### config.mk
export PLATFORM = ihp-sg13g2
export DESIGN_NAME = spi_master_flat
export DESIGN_NICKNAME = d
export VERILOG_FILES = /design/src/rtl/spi_master_if.sv /design/src/rtl/spi_master.sv /design/src/flat_wrapper.sv
export SDC_FILE = /design/constraint.sdc
export NUM_CORES = 1
export LEC_CHECK = 0
export BUFFER_PORTS_ARGS = -buffer_cell sg13g2_buf_2
export CAP_MARGIN = 20
export CORE_MARGIN = 25
export CORE_UTILIZATION = 63
export CTS_BUF_LIST = sg13g2_buf_8
export CTS_CLUSTER_DIAMETER = 60
export DETAILED_ROUTE_END_ITERATION = 10
export HOLD_SLACK_MARGIN = 0.1
export MAX_ROUTING_LAYER = Metal4
export PLACE_DENSITY = 0.88
export SYNTH_ARGS = -nofsm -noshare
export SYNTH_HDL_FRONTEND = slang
export SYNTH_SLANG_ARGS = --single-unit
### constraint.sdc
create_clock -name i_clk -period 2.6 [get_ports i_clk]
set_input_delay 0.13 -clock i_clk [delete_from_list [all_inputs] [get_ports i_clk]]
set_output_delay 0.13 -clock i_clk [all_outputs]
set_load 0.02 [all_outputs]
### src/rtl/spi_master_if.sv
// Control and serial signal bundle of the SPI master. The master modport is the
// controller's view and the slave modport is the view of the side that drives it.
interface spi_master_if;
    logic       start;
    logic [7:0] data_in;
    logic       miso;
    logic       sclk;
    logic       mosi;
    logic       cs;
    logic       busy;
    logic       done;
    logic [7:0] rx;

    modport master (
        input  start,
        input  data_in,
        input  miso,
        output sclk,
        output mosi,
        output cs,
        output busy,
        output done,
        output rx
    );

    modport slave (
        output start,
        output data_in,
        output miso,
        input  sclk,
        input  mosi,
        input  cs,
        input  busy,
        input  done,
        input  rx
    );
endinterface

### src/rtl/spi_master.sv
// SPI master: one full-duplex, 8-bit, MSB-first frame per accepted start request.
// The SPI mode and the SCLK half-period in CLK cycles are set by parameters.
module spi_master #(
    parameter logic [1:0]  MODE    = 2'd3,
    parameter int unsigned CLK_DIV = 4
) (
    input  logic         i_clk,
    input  logic         i_rst_n,
    spi_master_if.master bus
);
    localparam logic       CPOL      = MODE[1];
    localparam logic       CPHA      = MODE[0];
    localparam logic [7:0] DIV_LAST  = 8'(CLK_DIV - 1);
    localparam logic [7:0] HOLD_LAST = 8'(CLK_DIV);
    localparam logic [4:0] EDGE_LAST = 5'd16;

    localparam logic [1:0] ST_IDLE  = 2'd0;
    localparam logic [1:0] ST_SETUP = 2'd1;
    localparam logic [1:0] ST_XFER  = 2'd2;
    localparam logic [1:0] ST_HOLD  = 2'd3;

    logic [1:0] r_state;
    logic [7:0] r_div;
    logic [4:0] r_edges;
    logic [7:0] r_tx_sh;
    logic [7:0] r_rx_sh;
    logic       r_sclk;
    logic       r_mosi;
    logic       r_cs;
    logic       r_busy;
    logic       r_done;
    logic [7:0] r_rx;

    logic [1:0] w_state_n;
    logic [7:0] w_div_n;
    logic [4:0] w_edges_n;
    logic [7:0] w_tx_sh_n;
    logic [7:0] w_rx_sh_n;
    logic       w_sclk_n;
    logic       w_mosi_n;
    logic       w_cs_n;
    logic       w_busy_n;
    logic       w_done_n;
    logic [7:0] w_rx_n;

    logic       w_div_hit;
    logic       w_hold_hit;
    logic [4:0] w_edge_inc;
    logic       w_sample_edge;

    assign w_div_hit  = (r_div == DIV_LAST);
    assign w_hold_hit = (r_div == HOLD_LAST);
    assign w_edge_inc = r_edges + 5'd1;
    // Odd edges lead; CPHA=0 samples on leading edges, CPHA=1 on trailing edges.
    assign w_sample_edge = w_edge_inc[0] ^ CPHA;

    // Next-state and next-output computation for the frame sequencer.
    always_comb begin
        w_state_n = r_state;
        w_div_n   = r_div;
        w_edges_n = r_edges;
        w_tx_sh_n = r_tx_sh;
        w_rx_sh_n = r_rx_sh;
        w_sclk_n  = r_sclk;
        w_mosi_n  = r_mosi;
        w_cs_n    = r_cs;
        w_busy_n  = r_busy;
        w_done_n  = 1'b0;
        w_rx_n    = r_rx;
        case (r_state)
            ST_IDLE: begin
                if (bus.start) begin
                    w_state_n = ST_SETUP;
                    w_div_n   = 8'd0;
                    w_edges_n = 5'd0;
                    w_rx_sh_n = 8'h00;
                    w_cs_n    = 1'b0;
                    w_busy_n  = 1'b1;
                    if (CPHA) begin
                        w_tx_sh_n = bus.data_in;
                    end else begin
                        w_mosi_n  = bus.data_in[7];
                        w_tx_sh_n = {bus.data_in[6:0], 1'b0};
                    end
                end else begin
                    w_state_n = ST_IDLE;
                end
            end
            ST_SETUP: begin
                if (w_div_hit) begin
                    w_div_n   = 8'd0;
                    w_state_n = ST_XFER;
                end else begin
                    w_div_n = r_div + 8'd1;
                end
            end
            ST_XFER: begin
                if (w_div_hit) begin
                    w_div_n   = 8'd0;
                    w_sclk_n  = ~r_sclk;
                    w_edges_n = w_edge_inc;
                    // No ninth bit is driven on the closing edge of the frame.
                    if (w_sample_edge) begin
                        w_rx_sh_n = {r_rx_sh[6:0], bus.miso};
                    end else if (w_edge_inc != EDGE_LAST) begin
                        w_mosi_n  = r_tx_sh[7];
                        w_tx_sh_n = {r_tx_sh[6:0], 1'b0};
                    end else begin
                        w_mosi_n = r_mosi;
                    end
                    if (w_edge_inc == EDGE_LAST) begin
                        w_state_n = ST_HOLD;
                    end else begin
                        w_state_n = ST_XFER;
                    end
                end else begin
                    w_div_n = r_div + 8'd1;
                end
            end
            ST_HOLD: begin
                if (w_hold_hit) begin
                    w_div_n   = 8'd0;
                    w_cs_n    = 1'b1;
                    w_busy_n  = 1'b0;
                    w_rx_n    = r_rx_sh;
                    w_done_n  = 1'b1;
                    w_state_n = ST_IDLE;
                end else begin
                    w_div_n = r_div + 8'd1;
                end
            end
            default: begin
                w_state_n = ST_IDLE;
                w_div_n   = 8'd0;
                w_edges_n = 5'd0;
                w_sclk_n  = CPOL;
                w_cs_n    = 1'b1;
                w_busy_n  = 1'b0;
            end
        endcase
    end

    // State and output registers with synchronous active-low reset.
    always_ff @(posedge i_clk) begin
        if (!i_rst_n) begin
            r_state <= ST_IDLE;
            r_div   <= 8'd0;
            r_edges <= 5'd0;
            r_tx_sh <= 8'h00;
            r_rx_sh <= 8'h00;
            r_sclk  <= CPOL;
            r_mosi  <= 1'b0;
            r_cs    <= 1'b1;
            r_busy  <= 1'b0;
            r_done  <= 1'b0;
            r_rx    <= 8'h00;
        end else begin
            r_state <= w_state_n;
            r_div   <= w_div_n;
            r_edges <= w_edges_n;
            r_tx_sh <= w_tx_sh_n;
            r_rx_sh <= w_rx_sh_n;
            r_sclk  <= w_sclk_n;
            r_mosi  <= w_mosi_n;
            r_cs    <= w_cs_n;
            r_busy  <= w_busy_n;
            r_done  <= w_done_n;
            r_rx    <= w_rx_n;
        end
    end

    assign bus.sclk = r_sclk;
    assign bus.mosi = r_mosi;
    assign bus.cs   = r_cs;
    assign bus.busy = r_busy;
    assign bus.done = r_done;
    assign bus.rx   = r_rx;
endmodule
### src/flat_wrapper.sv
// flat-port wrapper written by rule: the top's interface ports become plain ports
module spi_master_flat 
#(
    parameter logic [1:0]  MODE    = 2'd3,
    parameter int unsigned CLK_DIV = 4
)
  (i_clk, i_rst_n, bus_start, bus_data_in, bus_miso, bus_sclk, bus_mosi, bus_cs, bus_busy, bus_done, bus_rx);
  spi_master_if bus_i ();
  input  logic i_clk;
  input  logic i_rst_n;
  input wire logic [$bits(bus_i.start)-1:0] bus_start;
  input wire logic [$bits(bus_i.data_in)-1:0] bus_data_in;
  input wire logic [$bits(bus_i.miso)-1:0] bus_miso;
  output wire logic [$bits(bus_i.sclk)-1:0] bus_sclk;
  output wire logic [$bits(bus_i.mosi)-1:0] bus_mosi;
  output wire logic [$bits(bus_i.cs)-1:0] bus_cs;
  output wire logic [$bits(bus_i.busy)-1:0] bus_busy;
  output wire logic [$bits(bus_i.done)-1:0] bus_done;
  output wire logic [$bits(bus_i.rx)-1:0] bus_rx;
  assign bus_i.start = bus_start;
  assign bus_i.data_in = bus_data_in;
  assign bus_i.miso = bus_miso;
  assign bus_sclk = bus_i.sclk;
  assign bus_mosi = bus_i.mosi;
  assign bus_cs = bus_i.cs;
  assign bus_busy = bus_i.busy;
  assign bus_done = bus_i.done;
  assign bus_rx = bus_i.rx;
  spi_master #(.MODE(MODE), .CLK_DIV(CLK_DIV)) u_core (.i_clk(i_clk), .i_rst_n(i_rst_n), .bus(bus_i));
endmodule
# Word-level counts from Yosys, hierarchy flattened
# Cells that the tools add are included.
# classes
n_addsub	2
eq_ne	14
mux	28
bitwise	1
reduce_logical	13
# ops
op	n
8-bit two-way mux	9
8-bit one-hot mux with 2 select lines	2
8-bit one-hot mux with 3 select lines	1
5-bit two-way mux	2
2-bit by 1-bit inequality test with 1-bit output (second input constant)	5
5-bit one-hot mux with 2 select lines	1
3-bit AND reduction	3
8-bit by 1-bit adder with 8-bit output (second input constant)	1
8-bit by 2-bit equality test with 1-bit output (second input constant)	1
8-bit by 3-bit equality test with 1-bit output (second input constant)	1
2-bit one-hot mux with 4 select lines	1
4-bit AND reduction	2
1-bit two-way mux	7
2-bit two-way mux	3
2-bit AND reduction	3
5-bit by 1-bit adder with 5-bit output (second input constant)	1
5-bit equality test (second input constant)	1
5-bit inequality test (second input constant)	1
5-bit AND reduction	1
2-bit equality test (second input constant)	2
2-bit inequality test (second input constant)	2
1-bit one-hot mux with 2 select lines	2
2-bit nonzero test	2
2-bit by 1-bit equality test with 1-bit output (second input constant)	1
3 further kinds	3
# word_totals
ff_bits	44
elab_cells	69

# Longest topological paths before layout
# Gate-level depths: netlist of the first run.
# logic_depth
ltp_word	6
mapped_depth	8

# Worst setup path before layout of the first run
# No wires, ideal clock.
# synth_timing
path_kind	reg-to-reg
from	register u_core.r_div[5]
to	register u_core.r_tx_sh[5]
t_arrival_ps	1170
t_required_ps	2474
path_slack_ps	1304
stages_incl_launch_ff	7
path_buffers	1
path_cell_list	dfrbpq_1 > or4_1 > nor4_2 > o21ai_1 > buf_4 > nor2b_1 > nor3_2
# synth_between
elab_chain_len	3
# synth_lines
element	line	rtl
from (decl)	spi_master.sv:23	logic [7:0] r_div;
from (signal assigned)	spi_master.sv:159	r_div <= w_div_n;
8-bit by 2-bit equality test with 1-bit output	spi_master.sv:51	assign w_div_hit = (r_div == DIV_LAST);
2-bit by 1-bit inequality test with 1-bit output (no source line)	-	
5-bit AND reduction (no source line)	-	
to (signal assigned)	spi_master.sv:161	r_tx_sh <= w_tx_sh_n;
to (decl)	spi_master.sv:25	logic [7:0] r_tx_sh;
# Every way passes these cells.
# A chain may end at the register's enable or synchronous reset.

# Worst setup path in the final report of the first run
# layout_timing
from	register u_core.r_state[1]
to	register u_core.r_rx[2] (netlist: u_core.bus.rx[2])
# layout_between
elab_chain_len	2
# layout_lines
element	line	rtl
from (decl)	spi_master.sv:22	logic [1:0] r_state;
from (signal assigned)	spi_master.sv:158	r_state <= w_state_n;
2-bit equality test	spi_master.sv:70	case (r_state)
2-bit AND reduction (no source line)	-	
to (signal assigned)	spi_master.sv:168	r_rx <= w_rx_n;
to (decl)	spi_master.sv:32	logic [7:0] r_rx;
# Every way passes these cells.

==> flow_metrics.env, run 1 <==
export IMPL_cp_startpoint="u_core.r_state[1]"
export IMPL_dp_final_hpwl_mm=4.88
export IMPL_antenna_found_initial=0
export IMPL_synth_area_mm2=0.00398
export IMPL_path_buf_inv=1
export IMPL_cp_required_ns=2.65
export IMPL_ys_types=29
export IMPL_routed_wl_mm=6.43
export IMPL_io_pins=25
export IMPL_cts_root_buffer="buf_8"
export IMPL_cts_made_buffers=9
export IMPL_critPathMaxStageDelay_ns=0.33
export IMPL_worstHoldStart="i_rst_n"
export IMPL_crit_cells=6
export IMPL_critical_path_cell_chain="nand2_1 > nor4_1 > nand2_1 > buf_1 > mux2_1 > and2_1"
export IMPL_ctsHtreeMaxLevel=3
export IMPL_routed_via_density=5.46
export IMPL_tightest_slew_ns=0.368
export IMPL_wl_metal2_mm=3.60
export IMPL_final_setup_skew_ns=0.00336
export IMPL_cts_max_path_buffers=2
export IMPL_cts_setup_buffers=0
export IMPL_drv_fanout=0
export IMPL_r2r_cells=6
export IMPL_drive_gt1_share_pct=12.3
export IMPL_min_path_type="input port to register"
export IMPL_synth_largest_area_cell="dfrbpq_1"
export IMPL_grt_ovfl_total=0
export IMPL_cts_hold_fix_buffers=0
export IMPL_finalMaxSlewViolations=0
export IMPL_layout_nets=320
export IMPL_syn2layout_area_growth_pct=18.7
export IMPL_cpMaxStageDelayCell="nor4_1"
export IMPL_yosys_warnings=1
export IMPL_grt_max_degree=9
export IMPL_ys_seq_elements=44
export IMPL_core_mm2=0.00595
export IMPL_worstSetupPathType="register to register"
export IMPL_syn_avg_cell_area_um2=17.4
export IMPL_hold_violations=0
export IMPL_postSynthCellCount=229
export IMPL_synth_common_cells="dfrbpq_1 (44), nor2_1 (32), mux2_1 (18)"
export IMPL_tns_ns=0
export IMPL_cts_tree="done"
export IMPL_arrival_ns=1.61
export IMPL_start_kind="register"
export IMPL_post_cts_resized=0
export IMPL_synth_most_common_cell="dfrbpq_1"
export IMPL_synth_top_area_share_pct=54.2
export IMPL_finalSetupViolCount=0
export IMPL_grt_first_pass_wirelength_mm=10.2
export IMPL_finalCritPeriodShare_pct=59.7
export IMPL_dr_pass1_iters=4
export IMPL_gp_congestion=0.538
export IMPL_ys_dominant_reg_cell="dfrbpq_1"
export IMPL_avgRoutedWirePerCell_um=20.7
export IMPL_r2r_slack_ns=1.05
export IMPL_synth_seq_area_share_pct=54.2
export IMPL_drt_initial_drc_count=110
export IMPL_cts_clk_slew_worst_paths_ns=0.03
export IMPL_dr_wl_metal4_um=226
export IMPL_outcome="finished clean"
export IMPL_io_buffers=24
export IMPL_grtUsageTotal_pct=7.73
export IMPL_antenna_left=0
export IMPL_timing_fmax_mhz=644
export IMPL_initial_core_util_pct=66.9
export IMPL_cp_top_family="simple AND/OR/NAND/NOR gates"
export IMPL_num_vias=1692
export IMPL_clock_sinks=44
export IMPL_synthTopCellsByArea="dfrbpq_1 (54%), mux2_1 (8.2%), nor2_1 (5.8%)"
export IMPL_min_period_ns=1.55
export IMPL_grt_pass1_vias=1704
export IMPL_maxCapViolCount=0
export IMPL_wl_metal3_mm=2.60
export IMPL_end_kind="register"
export IMPL_crit_path_frequent_cell="nand2_1"
export IMPL_die_area_mm2=0.0168
export IMPL_place_ws_ns=1.11
export IMPL_die_x_um=129
export IMPL_p_per_area_mw_per_mm2=303
export IMPL_antennaDiodeCount=0
export IMPL_clk_latency_ns=0.17
export IMPL_finalWorstSetupSlack_ns=1.05
export IMPL_r2r_start="u_core.r_state[1]"
export IMPL_drc=0
export IMPL_cp_max_fo=8
export IMPL_hold_depth=2
export IMPL_dieHeight_um=129
export IMPL_irDropWorstVdd_v=0.00170
export IMPL_taps=0
export IMPL_relSlewSlack_pct=85.3
export IMPL_rsz0062_at_grt="no"
export IMPL_leakagePower_nw=103
export IMPL_num_rows=20
[cell families after synthesis]
group | Yosys count | share of synthesized area [%]
AND/OR/NAND/NOR | 109 | 24.1
AO/OA/AOI/OAI | 37 | 9.20
multiplexers | 18 | 8.21
buffers and inverters | 19 | 3.78
other | 1 | 0.182
XOR/XNOR | 1 | 0.365
flip-flops | 44 | 54.2
[power breakdown]
group	switching [mW]	internal, mW	total [mW]
combinational	0.0410	0.0257	0.0667
sequential	0.00644	0.932	0.939
clock	0.169	0.259	0.428
[worst reg2reg max path, stage by stage (launching register included)]
cell      delay, ns
dfrbpq_1       0.25
nand2_1        0.08
nor4_1         0.33
nand2_1        0.25
buf_1          0.24
mux2_1         0.19
and2_1         0.10
[stage by stage]
step | instances | area (um2) | hold WS [ns] | power, mW | util [%]
after global routing | 310 | 4730 | 0.143 | 1.47 | 79.4
after floorplan | 272 | 4290 | 0.258 | 0.994 | -
after detailed placement | 297 | 4490 | 0.299 | 1.01 | 75.5
after CTS | 310 | 4730 | 0.144 | 1.44 | 79.4
final | 310 | 4730 | 0.148 | 1.43 | 79.4
after global placement | 297 | 4490 | 0.294 | 1.01 | 75.5
[cells in the final DEF (no fill, tap or decap)]
cell / count
xnor2_1: 1
or2_2: 2
buf_1: 13
nor2b_1: 11
inv_1: 11
nand4_1: 1
nand3_1: 7
nor2_1: 32
o21ai_1: 13
nor4_1: 3
nand2b_1: 6
a21o_1: 1
buf_2: 24
nor3_1: 12
and2_1: 14
nand3b_1: 1
nand2_1: 13
a22oi_1: 12
buf_8: 9
or2_1: 2
mux2_1: 18
a21oi_1: 10
or4_1: 1
and4_1: 1
dfrbpq_1: 44
nor4_2: 1
a221oi_1: 1
nor3_2: 2
tiehi: 44
[state kept, by name, summed over array words and instances (netlist names)]
name,count
u_core.bus.sclk,1
u_core.bus.mosi,1
u_core.bus.rx,8
u_core.bus.cs,1
u_core.r_rx_sh,8
u_core.bus.busy,1
u_core.r_tx_sh,8
u_core.r_state,2
u_core.r_edges,5
u_core.r_div,8
u_core.bus.done,1
[final timing paths]
path	to
max	u_core.bus.rx[2]
min	u_core.bus.rx[0]
max reg2reg	u_core.bus.rx[2]
min reg2reg	u_core.r_rx_sh[7]
[layout make-up]
cell class                 instances  area [um2]
timing repair buffer              37         312
fill                             246        1220
clock buffer                       9         212
inverter                           7        38.1
tie                               44         319
sequential                        44        2160
clock inverter                     4        21.8
multi-input combinational        165        1670
[routing by layer]
layer	share of wire (%)	GRT usage, %
Metal5	0	-
Metal4	3.5	0.170
Metal3	40	8.28
Metal2	56	14.6
Power figures use the tool's default switching activity.
==> run 2, diff against run 1 <==
CORE_UTILIZATION = 54   (was 63)
PLACE_DENSITY = 0.8   (was 0.88)
clock period = 1.31 ns   (was 2.6 ns; I/O delays follow)
==> flow_metrics.env, run 2 (same netlist as run 1, synthesis figures left out) <==
export IMPL_worstSetupPathType="register to register"
export IMPL_routed_via_density=5.34
export IMPL_multi_input_area_mm2=0.00168
export IMPL_r2r_cells=7
export IMPL_finalMaxSlewViolations=0
export IMPL_fillers=368
export IMPL_leakagePower_nw=157
export IMPL_r2r_end="u_core.bus.mosi"
export IMPL_timing_fmax_mhz=806
export IMPL_antenna_found_initial=0
export IMPL_rsz0062_at_grt="no"
export IMPL_worstHoldStart="i_rst_n"
export IMPL_most_common_layout_cells="dfrbpq_1 (44), tiehi (44), nor2_1 (32)"
export IMPL_cpMaxStageDelayCell="or4_1"
export IMPL_top_usage_layer="Metal2"
export IMPL_irDropWorstVdd_v=0.00519
export IMPL_end_kind="register"
export IMPL_drt_initial_drc_count=146
export IMPL_grtUsagemetal4_pct=0
export IMPL_r2r_slack_ns=0.07
export IMPL_die_area_mm2=0.0185
export IMPL_gp_congestion=0.582
export IMPL_antenna_left=0
export IMPL_critical_path_cell_chain="or4_1 > nor4_2 > buf_4 > buf_1 > nand2b_1 > mux2_1 > and2_1"
export IMPL_clk_latency_ns=0.17
export IMPL_num_rows=22
export IMPL_avgRoutedWirePerCell_um=20.4
export IMPL_ctsHtreeMaxLevel=3
export IMPL_min_period_ns=1.24
export IMPL_arrival_ns=1.29
export IMPL_dr_pass1_iters=4
export IMPL_cp_max_fo=6
export IMPL_p_per_area_mw_per_mm2=584
export IMPL_critPathMaxStageDelay_ns=0.25
export IMPL_hold_violations=0
export IMPL_grt_ovfl_total=0
export IMPL_grt_util_metal3_pct=7.63
export IMPL_outcome="finished clean"
export IMPL_finalPower_mw=2.86
export IMPL_antennaDiodeCount=0
export IMPL_clock_sinks=44
export IMPL_num_vias=1742
export IMPL_syn2layout_area_growth_pct=22.9
export IMPL_grtUsageTotal_pct=7.26
export IMPL_whs_endpoint="u_core.r_rx_sh[1]"
export IMPL_io_buffers=24
export IMPL_routed_wl_mm=6.67
export IMPL_cts_tree="done"
export IMPL_cts_clk_slew_worst_paths_ns=0.03
export IMPL_initial_core_util_pct=56.3
export IMPL_finalCritPeriodShare_pct=94.7
export IMPL_core_mm2=0.00707
export IMPL_drive_gt1_share_pct=13.5
export IMPL_cts_made_buffers=9
export IMPL_r2r_start="u_core.r_div[5]"
export IMPL_relSlewSlack_pct=87.1
export IMPL_maxCapViolCount=0
export IMPL_finalSetupViolCount=0
export IMPL_dp_final_hpwl_mm=5.14
export IMPL_grt_pass1_vias=1792
export IMPL_cp_startpoint="u_core.r_div[5]"
export IMPL_die_x_um=136
export IMPL_grtUsagemetal2_pct=14.1
export IMPL_min_path_type="input port to register"
export IMPL_taps=0
export IMPL_drv_fanout=0
export IMPL_cts_root_buffer="buf_8"
export IMPL_cp_required_ns=1.36
export IMPL_seq_area_mm2=0.00216
export IMPL_drc=0
export IMPL_grt_first_pass_wirelength_mm=10.7
export IMPL_io_pins=25
export IMPL_start_kind="register"
export IMPL_final_util_pct=69.2
export IMPL_final_setup_skew_ns=0.00175
export IMPL_hold_depth=3
export IMPL_path_buf_inv=2
export IMPL_cts_max_path_buffers=2
export IMPL_cp_top_family="simple AND/OR/NAND/NOR gates"
export IMPL_layout_nets=336
export IMPL_tightest_slew_ns=0.324
export IMPL_dieHeight_um=136
export IMPL_grt_max_degree=9
## run 2: cell count changes in the layout (fill, tap and decap cells not counted), sizes merged
cell,change
buf,+14
dlygate4sd3,+2
## run 2: through the flow
step	worst slack [ns]	cell area [um2]	cells	hold slack, ns	TNS (ns)
3_5_place_dp	-0.0628	4580	309	0.269	-0.445
3_3_place_gp	0.0130	4580	309	0.261	0
4_1_cts	0.0200	4850	324	0.120	0
5_1_grt	0.00178	4890	326	0.132	0
6_report	0.0694	4890	326	0.130	0
2_1_floorplan	0.0136	4290	272	0.194	0
## run 2: how the worst max path moves through the flow
stage,end,cells after the start
after CTS,u_core.r_rx_sh[3],7
final,u_core.bus.mosi,7
after global routing,u_core.bus.mosi,7
after global placement,u_core.r_rx_sh[7],7
after floorplan,u_core.r_tx_sh[5],6
after detailed placement,u_core.r_rx_sh[3],7
## run 2: layer usage
layer / routed length (um) / vias up
Metal5: 0 / -
Metal4: 108 / 0
Metal3: 2630 / 20
Metal2: 3930 / 753
Metal1: - / 969
## run 2: what timing repair did
| item | CTS | global route |
|---|---|---|
| hold buffers | 2 | 0 |
| endpoints found under the hold margin | 2 | 0 |
| setup buffers | 0 | 2 |
| pin swaps | 0 | 2 |
| endpoints found under the setup margin | 8 | 18 |
| gates resized for setup | 2 | 4 |
## run 2: power by group
part	total (mW)	internal [mW]	switching (mW)
Clock	0.848	0.513	0.335
Combinational	0.142	0.0589	0.0834
Sequential	1.86	1.85	0.0148
Total	2.86	2.42	0.433
## run 2: cell type report
cell class,count,share of cell area (%)
tie,44,6.53
clock buffer,9,4.34
sequential,44,44.1
multi-input combinational,165,34.3
inverter,7,0.779
clock inverter,4,0.445
timing repair buffer,53,9.53
## run 2: worst min-delay path, delay by kind of cell
| family | cells | cell delay (ns) |
|---|---|---|
| buffers and inverters | 2 | 0.15 |
| and+or+nand+nor | 1 | 0.05 |
